File: src/rtl/and_operand_sweeper.sv
// and_operand_sweeper: registered operand generator for the AND-gate datapath.
// On start it walks a 2*INPUT_WIDTH-bit pattern index through every value,
// splitting it into operand A (low half) and operand B (high half), holding
// each pair for HOLD_CYCLES clocks. Flags valid, last-pattern and completion.
//
// Optional feature: define AND_OPGEN_REPEAT_EN to add the repeat_in port, which
// lets the sweep wrap back to pattern 0 instead of finishing through DONE.
//
// Every output is decoded from registered state only, so no input reaches an
// output combinationally and the async reset clears all outputs at once.

module and_operand_sweeper #(
  parameter int unsigned INPUT_WIDTH = 1,
  parameter int unsigned HOLD_CYCLES = 1
) (
  input  logic                   clock_in,
  input  logic                   reset_n_in,
  input  logic                   start_in,
`ifdef AND_OPGEN_REPEAT_EN
  input  logic                   repeat_in,
`endif
  output logic [INPUT_WIDTH-1:0] a_out,
  output logic [INPUT_WIDTH-1:0] b_out,
  output logic                   valid_out,
  output logic                   last_out,
  output logic                   busy_out,
  output logic                   done_out
);

  localparam int unsigned IdxW  = 2 * INPUT_WIDTH;
  // A single-cycle hold still needs a 1-bit counter so the logic stays uniform.
  localparam int unsigned HcntW = (HOLD_CYCLES > 1) ? $clog2(HOLD_CYCLES) : 1;
  localparam logic [HcntW-1:0] HcntMax = HcntW'(HOLD_CYCLES - 1);

  typedef enum logic [1:0] {
    StIdle,
    StSweep,
    StDone
  } state_e;

  state_e           state_q, state_d;
  logic [IdxW-1:0]  idx_q, idx_d;
  logic [HcntW-1:0] hcnt_q, hcnt_d;

  logic hold_end;
  logic idx_last;

  assign hold_end = (hcnt_q == HcntMax);
  assign idx_last = &idx_q;

  // State, pattern index and hold counter; reset aborts any sweep immediately.
  always_ff @(posedge clock_in or negedge reset_n_in) begin
    if (!reset_n_in) begin
      state_q <= StIdle;
      idx_q   <= '0;
      hcnt_q  <= '0;
    end else begin
      state_q <= state_d;
      idx_q   <= idx_d;
      hcnt_q  <= hcnt_d;
    end
  end

  // Next-state: start only in IDLE, step hold/index in SWEEP, DONE lasts one cycle.
  always_comb begin
    state_d = state_q;
    idx_d   = idx_q;
    hcnt_d  = hcnt_q;
    unique case (state_q)
      StIdle: begin
        if (start_in) begin
          state_d = StSweep;
          idx_d   = '0;
          hcnt_d  = '0;
        end
      end
      StSweep: begin
        if (!hold_end) begin
          hcnt_d = hcnt_q + 1'b1;
        end else begin
          hcnt_d = '0;
          // Termination is decided on the all-ones index before the wrap happens.
          if (idx_last) begin
            idx_d = '0;
`ifdef AND_OPGEN_REPEAT_EN
            if (!repeat_in) begin
              state_d = StDone;
            end
`else
            state_d = StDone;
`endif
          end else begin
            idx_d = idx_q + 1'b1;
          end
        end
      end
      StDone: begin
        state_d = StIdle;
        idx_d   = '0;
        hcnt_d  = '0;
      end
      default: begin
        state_d = StIdle;
        idx_d   = '0;
        hcnt_d  = '0;
      end
    endcase
  end

  // Outputs decoded from registered state; operands are forced to 0 outside SWEEP.
  always_comb begin
    a_out     = '0;
    b_out     = '0;
    valid_out = 1'b0;
    last_out  = 1'b0;
    busy_out  = 1'b0;
    done_out  = 1'b0;
    if (state_q == StSweep) begin
      a_out     = idx_q[INPUT_WIDTH-1:0];
      b_out     = idx_q[IdxW-1:INPUT_WIDTH];
      valid_out = 1'b1;
      busy_out  = 1'b1;
      last_out  = idx_last;
    end
    if (state_q == StDone) begin
      done_out = 1'b1;
    end
  end

endmodule

File: config.mk
export PLATFORM = asap7
export DESIGN_NAME = and_operand_sweeper
export DESIGN_NICKNAME = d
export VERILOG_FILES = /design/src/rtl/and_operand_sweeper.sv
export SDC_FILE = /design/constraint.sdc
export NUM_CORES = 1
export LEC_CHECK = 0
export BUFFER_PORTS_ARGS = -buffer_cell BUFx2_ASAP7_75t_R
export CAP_MARGIN = 20
export CORE_AREA = 1.2 1.2 5.3 5.5
export CORNER = WC
export CTS_CLUSTER_DIAMETER = 50
export CTS_CLUSTER_SIZE = 14
export DETAILED_ROUTE_END_ITERATION = 6
export DIE_AREA = 0 0 6.5 6.7
export GPL_TIMING_DRIVEN = 1
export HOLD_SLACK_MARGIN = 10.0
export SETUP_SLACK_MARGIN = 40.0
export SLEW_MARGIN = 10
export SYNTH_ARGS = -nofsm -noshare
export SYNTH_HDL_FRONTEND = slang
export SYNTH_SLANG_ARGS = --single-unit
File: constraint.sdc
# times in ps, capacitances in fF
create_clock -name clock_in -period 438 [get_ports clock_in]
set_input_delay 131.4 -clock clock_in [delete_from_list [all_inputs] [get_ports clock_in]]
set_output_delay 131.4 -clock clock_in [all_outputs]
set_load 1 [all_outputs]
Yosys cells after proc, flatten, opt, wreduce, memory -nomap -nowiden
Index checks and enable logic that the tools add are counted.
{ "word_totals": {"register_bits": 5, "elab_cells": 30, "in_bits": 3, "out_inout_bits": 6} }
{ "classes": {"n_eq_ne": 5, "muxes": 16, "reduce_logical": 4, "n_addsub": 2} }
{ "ops": {"columns": ["op", "n"], "rows": [
  ["two-way mux 2 bit", 6],
  ["one-hot mux 2 bit (2 select lines)", 2],
  ["two-way mux 1 bit", 7],
  ["inequality test 2 bit, second input constant", 3],
  ["AND reduction 2 bit", 2],
  ["AND reduction 3 bit", 1],
  ["adder 2 x 1 -> 2 bit, second input constant", 1],
  ["equality test 2 x 1 -> 1 bit, second input constant", 1],
  ["equality test 2 bit, second input constant", 1],
  ["logical NOT 2 bit", 1],
  ["one-hot mux 1 bit (2 select lines)", 1],
  ["adder 1 bit, second input constant", 1]
]} }

Logic depth before layout (Yosys ltp)
Gate-level depths: netlist of the first run.
{ "depth": {"depth_word": 4, "ltp_mapped": 4, "mapped_depth_nobuf": 3} }

Least setup slack after synthesis of the first run
No wires, ideal clock.
{ "synth_timing": {"path_type": "register to output", "from": "register state_q[0]", "to": "output port valid_out", "path_buffers": 1, "path_slack_ps": 46.3, "arrival_time_ps": 260.3, "t_required_ps": 306.6, "stages_incl_launch_ff": 5, "cell_sequence": "DFFASRHQNx1 INVx1 NAND2x1 INVx1 BUFx2"} }
{ "synth_between": {"elab_chain_cells": 2} }
{ "synth_rtl": {"columns": ["element", "line_no", "text"], "rows": [
  ["start: declaration", "41", "state_e state_q, state_d;"],
  ["start signal: assignment", "54", "state_q <= StIdle;"],
  ["start signal: assignment", "58", "state_q <= state_d;"],
  ["equality test 2 x 1 -> 1 bit", "118", "if (state_q == StSweep) begin"],
  ["two-way mux 1 bit", null, null],
  ["end: declaration", "24", "output logic valid_out,"]
]} }
Every way passes these cells.

Worst setup path in the final report of the first run
{ "layout_timing": {"from": "register state_q[1]", "to": "output port last_out"} }
{ "layout_between": {"elab_chain_cells": 2} }
{ "layout_rtl": {"columns": ["element", "line_no", "text"], "rows": [
  ["equality test 2 x 1 -> 1 bit", "118", null],
  ["two-way mux 1 bit", "118", null],
  ["end: declaration", "25", "output logic last_out,"]
]} }
Every way passes these cells.

==> results of run 1 <==
-- through the flow --
| step | total power, uW | hold WS [ps] |
|---|---|---|
| final | 69.51 | 74.28 |
| after global routing | 73.19 | 72.85 |
| after CTS | 67.56 | 73.88 |
| after detailed placement | 54.96 | 120.3 |
| after global placement | 54.78 | 120.5 |
| after floorplan | 55.94 | 103.2 |
-- kinds of logic after synthesis --
family                 Yosys count  synth area share, %
other                            1                1.136
AND/OR/NAND/NOR                  9                24.24
AO/OA/AOI/OAI                    4                12.12
buffers and inverters            8                18.56
XOR/XNOR                         1                4.545
flip-flops                       4                39.39
-- repair_timing --
| item | CTS | global route |
|---|---|---|
| setup buffers | 1 | 2 |
| hold buffers | 0 | 0 |
| setup endpoints to repair | 5 | 6 |
| pin swaps | 2 | 2 |
| gates resized for setup | 5 | 1 |
-- where the power goes --
group	switching, uW	leakage [uW]	total, uW	internal (uW)
Clock	3.16	0.00283	8.51	5.35
Sequential	7.42	0.00941	21.9	14.5
Combinational	17.1	0.0371	39.1	22.0
-- cell type report --
class | count | area [sq um]
inverter | 3 | 0.1458
clock buffer | 3 | 0.2187
tap | 30 | 0.8748
tie | 4 | 0.1750
sequential | 4 | 1.516
fill | 96 | 10.83
timing repair buffer | 13 | 1.006
multi-input combinational | 14 | 1.633
-- sequential cells by signal, summed over array words and instances, names as in the netlist --
name,flops
idx_q,2
state_q,2
-- placed cells by master (no fill, tap or decap), drive strengths merged --
cell,Yosys,final
AND2,1,1
AOI21,1,1
BUF,5,16
DFFASRHQN,4,4
INV,3,3
NAND2,2,2
NOR2,2,2
NOR3,2,2
OA211,2,2
OAI21,1,1
OR3,2,2
TIEHI,1,4
XOR2,1,1
-- how the worst min path moves through the flow --
stage	start	to	slack, ps	cells after the start
6_report	reset_n_in	idx_q[0]$_DFFE_PN0P_	74	1
5_1_grt	reset_n_in	idx_q[1]$_DFFE_PN0P_	73	1
4_1_cts	reset_n_in	state_q[1]$_DFFE_PN0P_	74	1
3_5_place_dp	state_q[1]$_DFFE_PN0P_	idx_q[0]$_DFFE_PN0P_	120	2
3_3_place_gp	state_q[1]$_DFFE_PN0P_	idx_q[0]$_DFFE_PN0P_	121	2
2_1_floorplan	reset_n_in	idx_q[0]$_DFFE_PN0P_	103	0
-- per-layer routing --
metal	track usage, %	vias up	wire [microns]	share of wire [%]
M1	-	104	-	-
M2	3.694	155	22	33
M3	3.811	13	33	50
M6	0	0	0	0
M5	2.675	0	7	11
M4	0.8729	9	2	3.0
M7	0	-	0	0
==> results.md, run 1 <==
- Hold Fails Final Rpt: 0
- Maximum cell stage delay along the critical path: 114 ps
- Largest driver fanout on the critical path: 5
- Worst Reg-to-Reg Cells: 3
- Clock buffers created by TritonCTS: 3
- Post-route cell area: 5.570 sq um
- VDD IR-drop max: 2.610 mV
- Placed cell area: 5.001 sq um
- Most frequent cells after synthesis: DFFASRHQNx1_ASAP7_75t_R, BUFx6f_ASAP7_75t_R, INVx1_ASAP7_75t_R
- Total global-route track usage: 2.189%
- Layout net count: 46
- Remaining max-slew budget at the tightest pin: 62.44%
- Die outline width: 6.500 microns
- Area fraction of the dominant cell type after synthesis: 39.39%
- Diodes inserted: 0
- Cell type group with the largest total delay on the critical path: flip-flops
- Core area: 16.40 sq um
- #FFs+latches synth: 4
- Share of layout cells above drive strength 1: 51.22%
- Number of distinct standard cells referenced by the synthesized netlist: 14
- Minimum setup slack after placement: 57.47 ps
- Number of placed instances, taps included: 65
- Reg2Reg Launch Point: idx_q[0]$_DFFE_PN0P_
- Mean cell area of the mapped netlist: 0.1426 sq um
- Post-detailed-placement half-perimeter wirelength: 52.30 microns
- Worst Hold Class: in2async
- Critical path arrival: 273 ps
- Part of the Yosys area used for sequential elements: 39.39%
- DRC marker count from the first detailed-route iteration: 6
- Routed Wire Length: 66 microns
- Clock skew after layout: 1.887 ps
- Setup total negative slack: 0 ps
- Die height: 6.700 microns
- Total of warnings raised by yosys: 1
- Clock tree from TritonCTS: built
- Synthesized instance count: 27
- Destination of the worst register-to-register timing path: idx_q[0]$_DFFE_PN0P_
- Most frequent cell after synthesis: DFFASRHQNx1_ASAP7_75t_R
- Maximum number of pins on one net before global-route repair: 7
- Final estimated routing congestion in global placement: 0.4460
- Data required time of the worst path: 307 ps
- Number of search-and-repair iterations in the first detailed-routing pass: 2
- Final cycle utilization of the critical path: 92.22%
- Input/output buffers: 8
- Non-filler instance count after layout: 71
- Clock Latency Late Sink: 50 ps
- Transition time at the pin with the least slew margin: 120.2 ps
- Critical Path, Cell by Cell: NAND2x2 -> NOR3x1 -> BUFx3
- DRT antenna net count: 0
- Leading register cell type out of synthesis: DFFASRHQNx1_ASAP7_75t_R
- Wire length of the first global-routing pass: 108 microns
- Area Overhead vs Synth: 44.70%
- Via density per instance: 3.958
- Remaining global-route overflow: 0
- Dominant cells by area after synthesis: DFFASRHQNx1_ASAP7_75t_R, BUFx6f_ASAP7_75t_R, NOR3x1_ASAP7_75t_R
- Critical path launch point type: register
- RSZ-0062 raised after global routing: yes
- I/O pin total: 9
- Routed length per placed instance: 0.9296 microns
- Share of flip-flops with an asynchronous set or reset: 100.0%
- Reg-to-reg setup timing slack: 158 ps
- Slew Limit Fails: 0
- Worst path setup slack after routing: 34.07 ps
- Post-detailed-route DRC marker count: 0
- Core Util, Final: 33.96%
- Launch point of the worst path: state_q[1]$_DFFE_PN0P_
- Result of the run: finished clean
- Number of global-route vias before repair: 267
- Post-synthesis cell area: 3.849 sq um
- Starting Density: 23.47%
- Kind of end point of the critical path: output pin
- Timing-limited maximum frequency: 2476 MHz
- Clock tree root buffer cell: BUFx2_ASAP7_75t_R
- Endpoint of the most critical setup path: last_out
- Crit path time final: 403.9 ps
- Library cell contributing the largest single delay on the critical path: DFFASRHQNx1_ASAP7_75t_R
- Number of vias in the routed layout: 281
- Number of endpoints failing setup at the final stage: 0
- Static power due to leakage: 0.04933 uW
- Cell taking the most area after synthesis: DFFASRHQNx1_ASAP7_75t_R
- WP depth: 3
- Sinks on Clock Net: 4
- Cell area power density: 12480 mW/mm^2
- Rows: 15
- Clock H-tree levels: 1
- Max-Cap Viols: 0
- Crit path buffers/inverters: 1
- CTS clock-pin slew for the worst setup and hold paths: 14 ps
- Start-to-end type of the worst setup path: reg2out
- Area enclosed by the die boundary: 43.55 sq um
- Maximum clock path buffer count: 2
No activity file was read; power rests on OpenSTA's default activity.
==> run 2: changes to the inputs <==
Settings changed: CORE_AREA 1.2 1.2 5.3 5.5 to 1.5 1.5 5.6 5.8, DIE_AREA 0 0 6.5 6.7 to 0 0 7.1 7.3.
==> run 2 against run 1 <==
First-iteration DRC count down 33%. Flip-flop and latch count unchanged. Clock power is 0.5% lower. Count of clock-buffer cells in the layout unchanged. Critical path depth is the same. Global-route usage decreased by 0.35 points. Routed wire length shrank 3.0%. Setup slack improved by 2.6 ps. Register-to-register slack about the same. Die area up 19%. Critical path type unchanged. Critical endpoint unchanged. Largest cell class unchanged. Highest routed layer unchanged.
==> results.md, run 2 (synthesis gave the netlist of run 1 again) <==
- Input/output buffers: 8
- Maximum number of pins on one net before global-route repair: 7
- Diodes inserted: 0
- Transition time at the pin with the least slew margin: 119.3 ps
- Number of global-route vias before repair: 275
- Smallest hold slack: 73.83 ps
- Global routing usage on M4: 0.2433%
- Remaining global-route overflow: 0
- Hold Fails Final Rpt: 0
- Critical path launch point type: register
- M3 usage: 3.657%
- Starting Density: 23.47%
- Number of vias in the routed layout: 255
- Static power due to leakage: 0.04644 uW
- Slew Limit Fails: 0
- Timing-limited maximum frequency: 2492 MHz
- Minimum setup slack after placement: 56.93 ps
- I/O pin total: 9
- Clock skew after layout: 1.898 ps
- RSZ-0062 raised after global routing: yes
- Maximum cell stage delay along the critical path: 113 ps
- Start-to-end type of the worst setup path: reg2out
- Total global-route track usage: 1.841%
- Post-detailed-route DRC marker count: 0
- Routed length per placed instance: 0.9275 microns
- DRT antenna net count: 0
- VDD IR-drop max: 1.993 mV
- Most common library cell in the layout ignoring fill and taps: BUFx2_ASAP7_75t_R
- Via density per instance: 3.696
- Cell type group with the largest total delay on the critical path: flip-flops
- Sinks on Clock Net: 4
- GR Util M2: 2.528%
- Clock tree root buffer cell: BUFx2_ASAP7_75t_R
- Clock Latency Late Sink: 50 ps
- Critical path arrival: 270 ps
- Final estimated routing congestion in global placement: 0.4573
- Result of the run: finished clean
- Worst Hold Class: in2async
- CTS clock-pin slew for the worst setup and hold paths: 14 ps
- Setup total negative slack: 0 ps
- Post-detailed-placement half-perimeter wirelength: 55.20 microns
- Power, Total: 66.90 uW
- Cell area power density: 12370 mW/mm^2
- Regs by FF count: idx_q: 2 flops, state_q: 2 flops
- Area Overhead vs Synth: 40.53%
- Crit path time final: 401.3 ps
- Layout net count: 44
- Remaining max-slew budget at the tightest pin: 62.73%
- Library cell contributing the largest single delay on the critical path: DFFASRHQNx1_ASAP7_75t_R
- Clock tree from TritonCTS: built
- DRC marker count from the first detailed-route iteration: 4
- Final cycle utilization of the critical path: 91.62%
- Die height: 7.300 microns
- Core area: 16.40 sq um
- Number of search-and-repair iterations in the first detailed-routing pass: 2
- Wire length of the first global-routing pass: 108 microns
- Critical Path, Cell by Cell: NAND2x2 -> NOR3x1 -> BUFx3
- Worst path setup slack after routing: 36.70 ps
- Routed Wire Length: 64 microns
- Die outline width: 7.100 microns
- Clock H-tree levels: 1
- Number of endpoints failing setup at the final stage: 0
- Max-Cap Viols: 0
- Clock buffers created by TritonCTS: 3
- Area enclosed by the die boundary: 51.83 sq um
- Leading cell types in the layout, fill and taps excluded: BUFx2_ASAP7_75t_R, DFFASRHQNx1_ASAP7_75t_R, TIEHIx1_ASAP7_75t_R
- Rows: 15
- Maximum clock path buffer count: 2
- Total length of routed M4 wires: 2 microns
- Crit path buffers/inverters: 1
- Routing layer with the top usage in global route: M3
- Largest driver fanout on the critical path: 5
- Data required time of the worst path: 307 ps
- Kind of end point of the critical path: output pin
- M3 wire length: 34 microns
- Share of layout cells above drive strength 1: 48.72%
- DRT M2 WL: 20 microns
[run 2: cell types whose count changed in the layout (fill, tap and decap cells not counted)]
cell / delta
BUFx3_ASAP7_75t_R: -1
BUFx2_ASAP7_75t_R: -1
[run 2: timing repair]
action / CTS / global route
pin swaps: 2 / 1
endpoints found under the setup margin: 5 / 6
resized for setup: 5 / 0
hold buffers: 0 / 0
cloned: 0 / 0
setup buffers: 0 / 1
hold endpoints to repair: 0 / 0
[run 2: report_power, final]
group	internal, uW	total, uW	switching, uW
Combinational	20.3	36.6	16.3
Clock	5.35	8.47	3.12
Sequential	14.5	21.8	7.34
[run 2: per-stage QoR]
step                      utilization, %  area, sq um  instances
after detailed placement           30.49        5.001         65
after CTS                          32.53        5.336         68
after global placement             30.49        5.001         65
after floorplan                        -        3.980         30
after global routing               32.98        5.409         69
final                              32.98        5.409         69
[run 2: final timing paths]
kind	cells past startpoint	slack, ps	end	startpoint
worst max register to register	3	159	idx_q[0]$_DFFE_PN0P_	idx_q[0]$_DFFE_PN0P_
worst min-delay path	1	74	state_q[1]$_DFFE_PN0P_	reset_n_in
min in group clock_in	3	126	idx_q[0]$_DFFE_PN0P_	state_q[0]$_DFFE_PN0P_
worst max-delay path	3	37	last_out	state_q[1]$_DFFE_PN0P_
max in group asynchronous	1	350	idx_q[0]$_DFFE_PN0P_	reset_n_in
worst min register to register	3	126	idx_q[0]$_DFFE_PN0P_	state_q[0]$_DFFE_PN0P_
[run 2: routing by layer]
layer  vias up  share of wire [%]
M4           9                3.1
M1         100                  -
M6           0                  0
M3          11                 53
M7           -                  0
M2         135                 31
M5           0                 11
[run 2: area by class of cell]
cell class / count / area [sq um]
Tap cell: 30 / 0.8748
Tie cell: 4 / 0.1750
Inverter: 3 / 0.1458
Sequential cell: 4 / 1.516
Fill cell: 96 / 10.99
Clock buffer: 3 / 0.2187
Timing Repair Buffer: 11 / 0.8456
Multi-Input combinational cell: 14 / 1.633
[run 2: worst reg2reg max path, stage by stage (launching register included)]
cell                     delay (ps)
DFFASRHQNx1_ASAP7_75t_R         124
BUFx2_ASAP7_75t_R                58
OR3x1_ASAP7_75t_R                46
AOI21x1_ASAP7_75t_R              19
==> run 3: changes to the inputs <==
Settings changed: SETUP_SLACK_MARGIN 40.0 to default.
==> run 3 against run 2 <==
Design area fell by 2.4%. Sequential share of layout area is 0.70 points higher. Critical path depth increased by 1. Critical endpoint unchanged. Non-clock buffer count fell by 1. Clock power is essentially flat. Maximum frequency is 4.0% lower. Count of clock-buffer cells in the layout did not move. Clock skew is essentially flat. Final cell count shrank 1.4%. Flip-flop and latch count did not move. Combinational power is 8.2% lower. Register-to-register slack is essentially flat. Largest cell class unchanged.
==> results.md, run 3 (synthesis gave the netlist of run 1 again) <==
- Slew Limit Fails: 0
- Input/output buffers: 8
- Remaining global-route overflow: 0
- Regs by FF count: idx_q: 2 flops, state_q: 2 flops
- Switching Power: 25.93 uW
- Rows: 15
- DRT antenna net count: 0
- Post-detailed-placement half-perimeter wirelength: 55.20 microns
- Routed length per placed instance: 0.9118 microns
- Timing-limited maximum frequency: 2392 MHz
- Number of vias in the routed layout: 251
- Crit path time final: 418.0 ps
- Die outline width: 7.100 microns
- Clock tree root buffer cell: BUFx2_ASAP7_75t_R
- Number of search-and-repair iterations in the first detailed-routing pass: 2
- Transition time at the pin with the least slew margin: 119.4 ps
- Critical path arrival: 287 ps
- Worst Reg-to-Reg Cells: 3
- Routed Wire Length: 62 microns
- Combinational Power Share: 52.7%
- Cell-internal power: 37.77 uW
- Number of global-route vias before repair: 272
- Static power due to leakage: 0.04283 uW
- Share of total power in sequential cells: 34.0%
- Power, Total: 63.75 uW
- Area enclosed by the die boundary: 51.83 sq um
- Layout net count: 43
- Final estimated routing congestion in global placement: 0.4573
- Minimum setup slack after placement: 56.93 ps
- Share of layout cells above drive strength 1: 44.74%
- Remaining max-slew budget at the tightest pin: 62.68%
- Critical path launch point type: register
- Hold-fix buffers at CTS: 0
- Clock Latency Late Sink: 50 ps
- Sinks on Clock Net: 4
- Maximum number of pins on one net before global-route repair: 7
- Via density per instance: 3.691
- Post-detailed-route DRC marker count: 0
- Wire length of the first global-routing pass: 106 microns
- Result of the run: finished clean
- Relative contribution of the clock network to total power: 13.3%
- Data required time of the worst path: 307 ps
- Clock buffers created by TritonCTS: 3
- Most common library cell in the layout ignoring fill and taps: BUFx2_ASAP7_75t_R
- Destination of the worst register-to-register timing path: idx_q[0]$_DFFE_PN0P_
- CTS clock-pin slew for the worst setup and hold paths: 14 ps
- Worst path setup slack after routing: 19.98 ps
- Leading cell types in the layout, fill and taps excluded: BUFx2_ASAP7_75t_R, DFFASRHQNx1_ASAP7_75t_R, TIEHIx1_ASAP7_75t_R
- Worst Hold Class: in2async
- Clock skew after layout: 1.895 ps
- Switch share: 40.68%
- Setup total negative slack: 0 ps
- Placed cell area: 5.001 sq um
- Hold Fails Final Rpt: 0
- Final cycle utilization of the critical path: 95.44%
- Die height: 7.300 microns
- I/O pin total: 9
- Core area: 16.40 sq um
- Clock H-tree levels: 1
- Reg2Reg Launch Point: idx_q[0]$_DFFE_PN0P_
- Diodes inserted: 0
- Cell area power density: 12080 mW/mm^2
- Area Overhead vs Synth: 37.13%
- Largest driver fanout on the critical path: 5
- Max-Cap Viols: 0
- Start-to-end type of the worst setup path: reg2out
- VDD IR-drop max: 1.984 mV
- Maximum clock path buffer count: 2
- Post-route cell area: 5.278 sq um
- Number of endpoints failing setup at the final stage: 0
- DRC marker count from the first detailed-route iteration: 4
- Starting Density: 23.47%
- Clock tree from TritonCTS: built
- Reg-to-reg setup timing slack: 157 ps
- Kind of end point of the critical path: output pin
- Total global-route track usage: 1.812%
- RSZ-0062 raised after global routing: no
[run 3: final cells by class]
class	instances	area [sq um]
timing repair buffer	10	0.7290
sequential	4	1.516
multi-input combinational	14	1.633
tap	30	0.8748
clock buffer	3	0.2187
fill	92	11.12
tie	4	0.1750
inverter	3	0.1312
[run 3: critical path, cell delays in order (launching register included)]
cell and delay (ps):
DFFASRHQNx1_ASAP7_75t_R 87, INVx1_ASAP7_75t_R 37, NAND2x2_ASAP7_75t_R 42, NOR3x1_ASAP7_75t_R 32
BUFx2_ASAP7_75t_R 38
[run 3: routing by layer]
metal | global-route usage [%] | wire (microns)
M7 | 0 | 0
M6 | 0 | 0
M4 | 0.2433 | 2
M2 | 2.528 | 19
M3 | 3.594 | 32
M5 | 2.714 | 7
[run 3: what timing repair did]
item                                    in CTS  in global routing
endpoints found under the setup margin       0                  1
gates resized for setup                      0                  1
setup buffers                                0                  0
[run 3: stage by stage]
stage / instances / hold WS (ps) / util (%)
global placement: 65 / 120.7 / 30.49
floorplan: 30 / 103.2 / -
global route: 68 / 72.73 / 32.18
finish: 68 / 73.84 / 32.18
detailed placement: 65 / 121.4 / 30.49
CTS: 68 / 73.29 / 31.82
[run 3: worst max-delay path by stage]
stage / startpoint / end / slack, ps / depth (start not counted)
global route: state_q[0]$_DFFE_PN0P_ / last_out / 8 / 4
finish: state_q[0]$_DFFE_PN0P_ / last_out / 20 / 4
CTS: state_q[0]$_DFFE_PN0P_ / last_out / 1 / 4
detailed placement: state_q[0]$_DFFE_PN0P_ / last_out / 57 / 4
floorplan: state_q[0]$_DFFE_PN0P_ / valid_out / 46 / 4
global placement: state_q[0]$_DFFE_PN0P_ / last_out / 58 / 4
[run 3: power groups by stage]
stage | Combinational, uW | Sequential, uW | Clock [uW]
3_5_place_dp | 33.5 | 21.5 | 0
3_3_place_gp | 33.2 | 21.5 | 0
5_1_grt | 35.7 | 22.3 | 9.03
2_1_floorplan | 38.4 | 17.6 | 0
6_report | 33.6 | 21.7 | 8.47
4_1_cts | 33.5 | 21.4 | 8.65
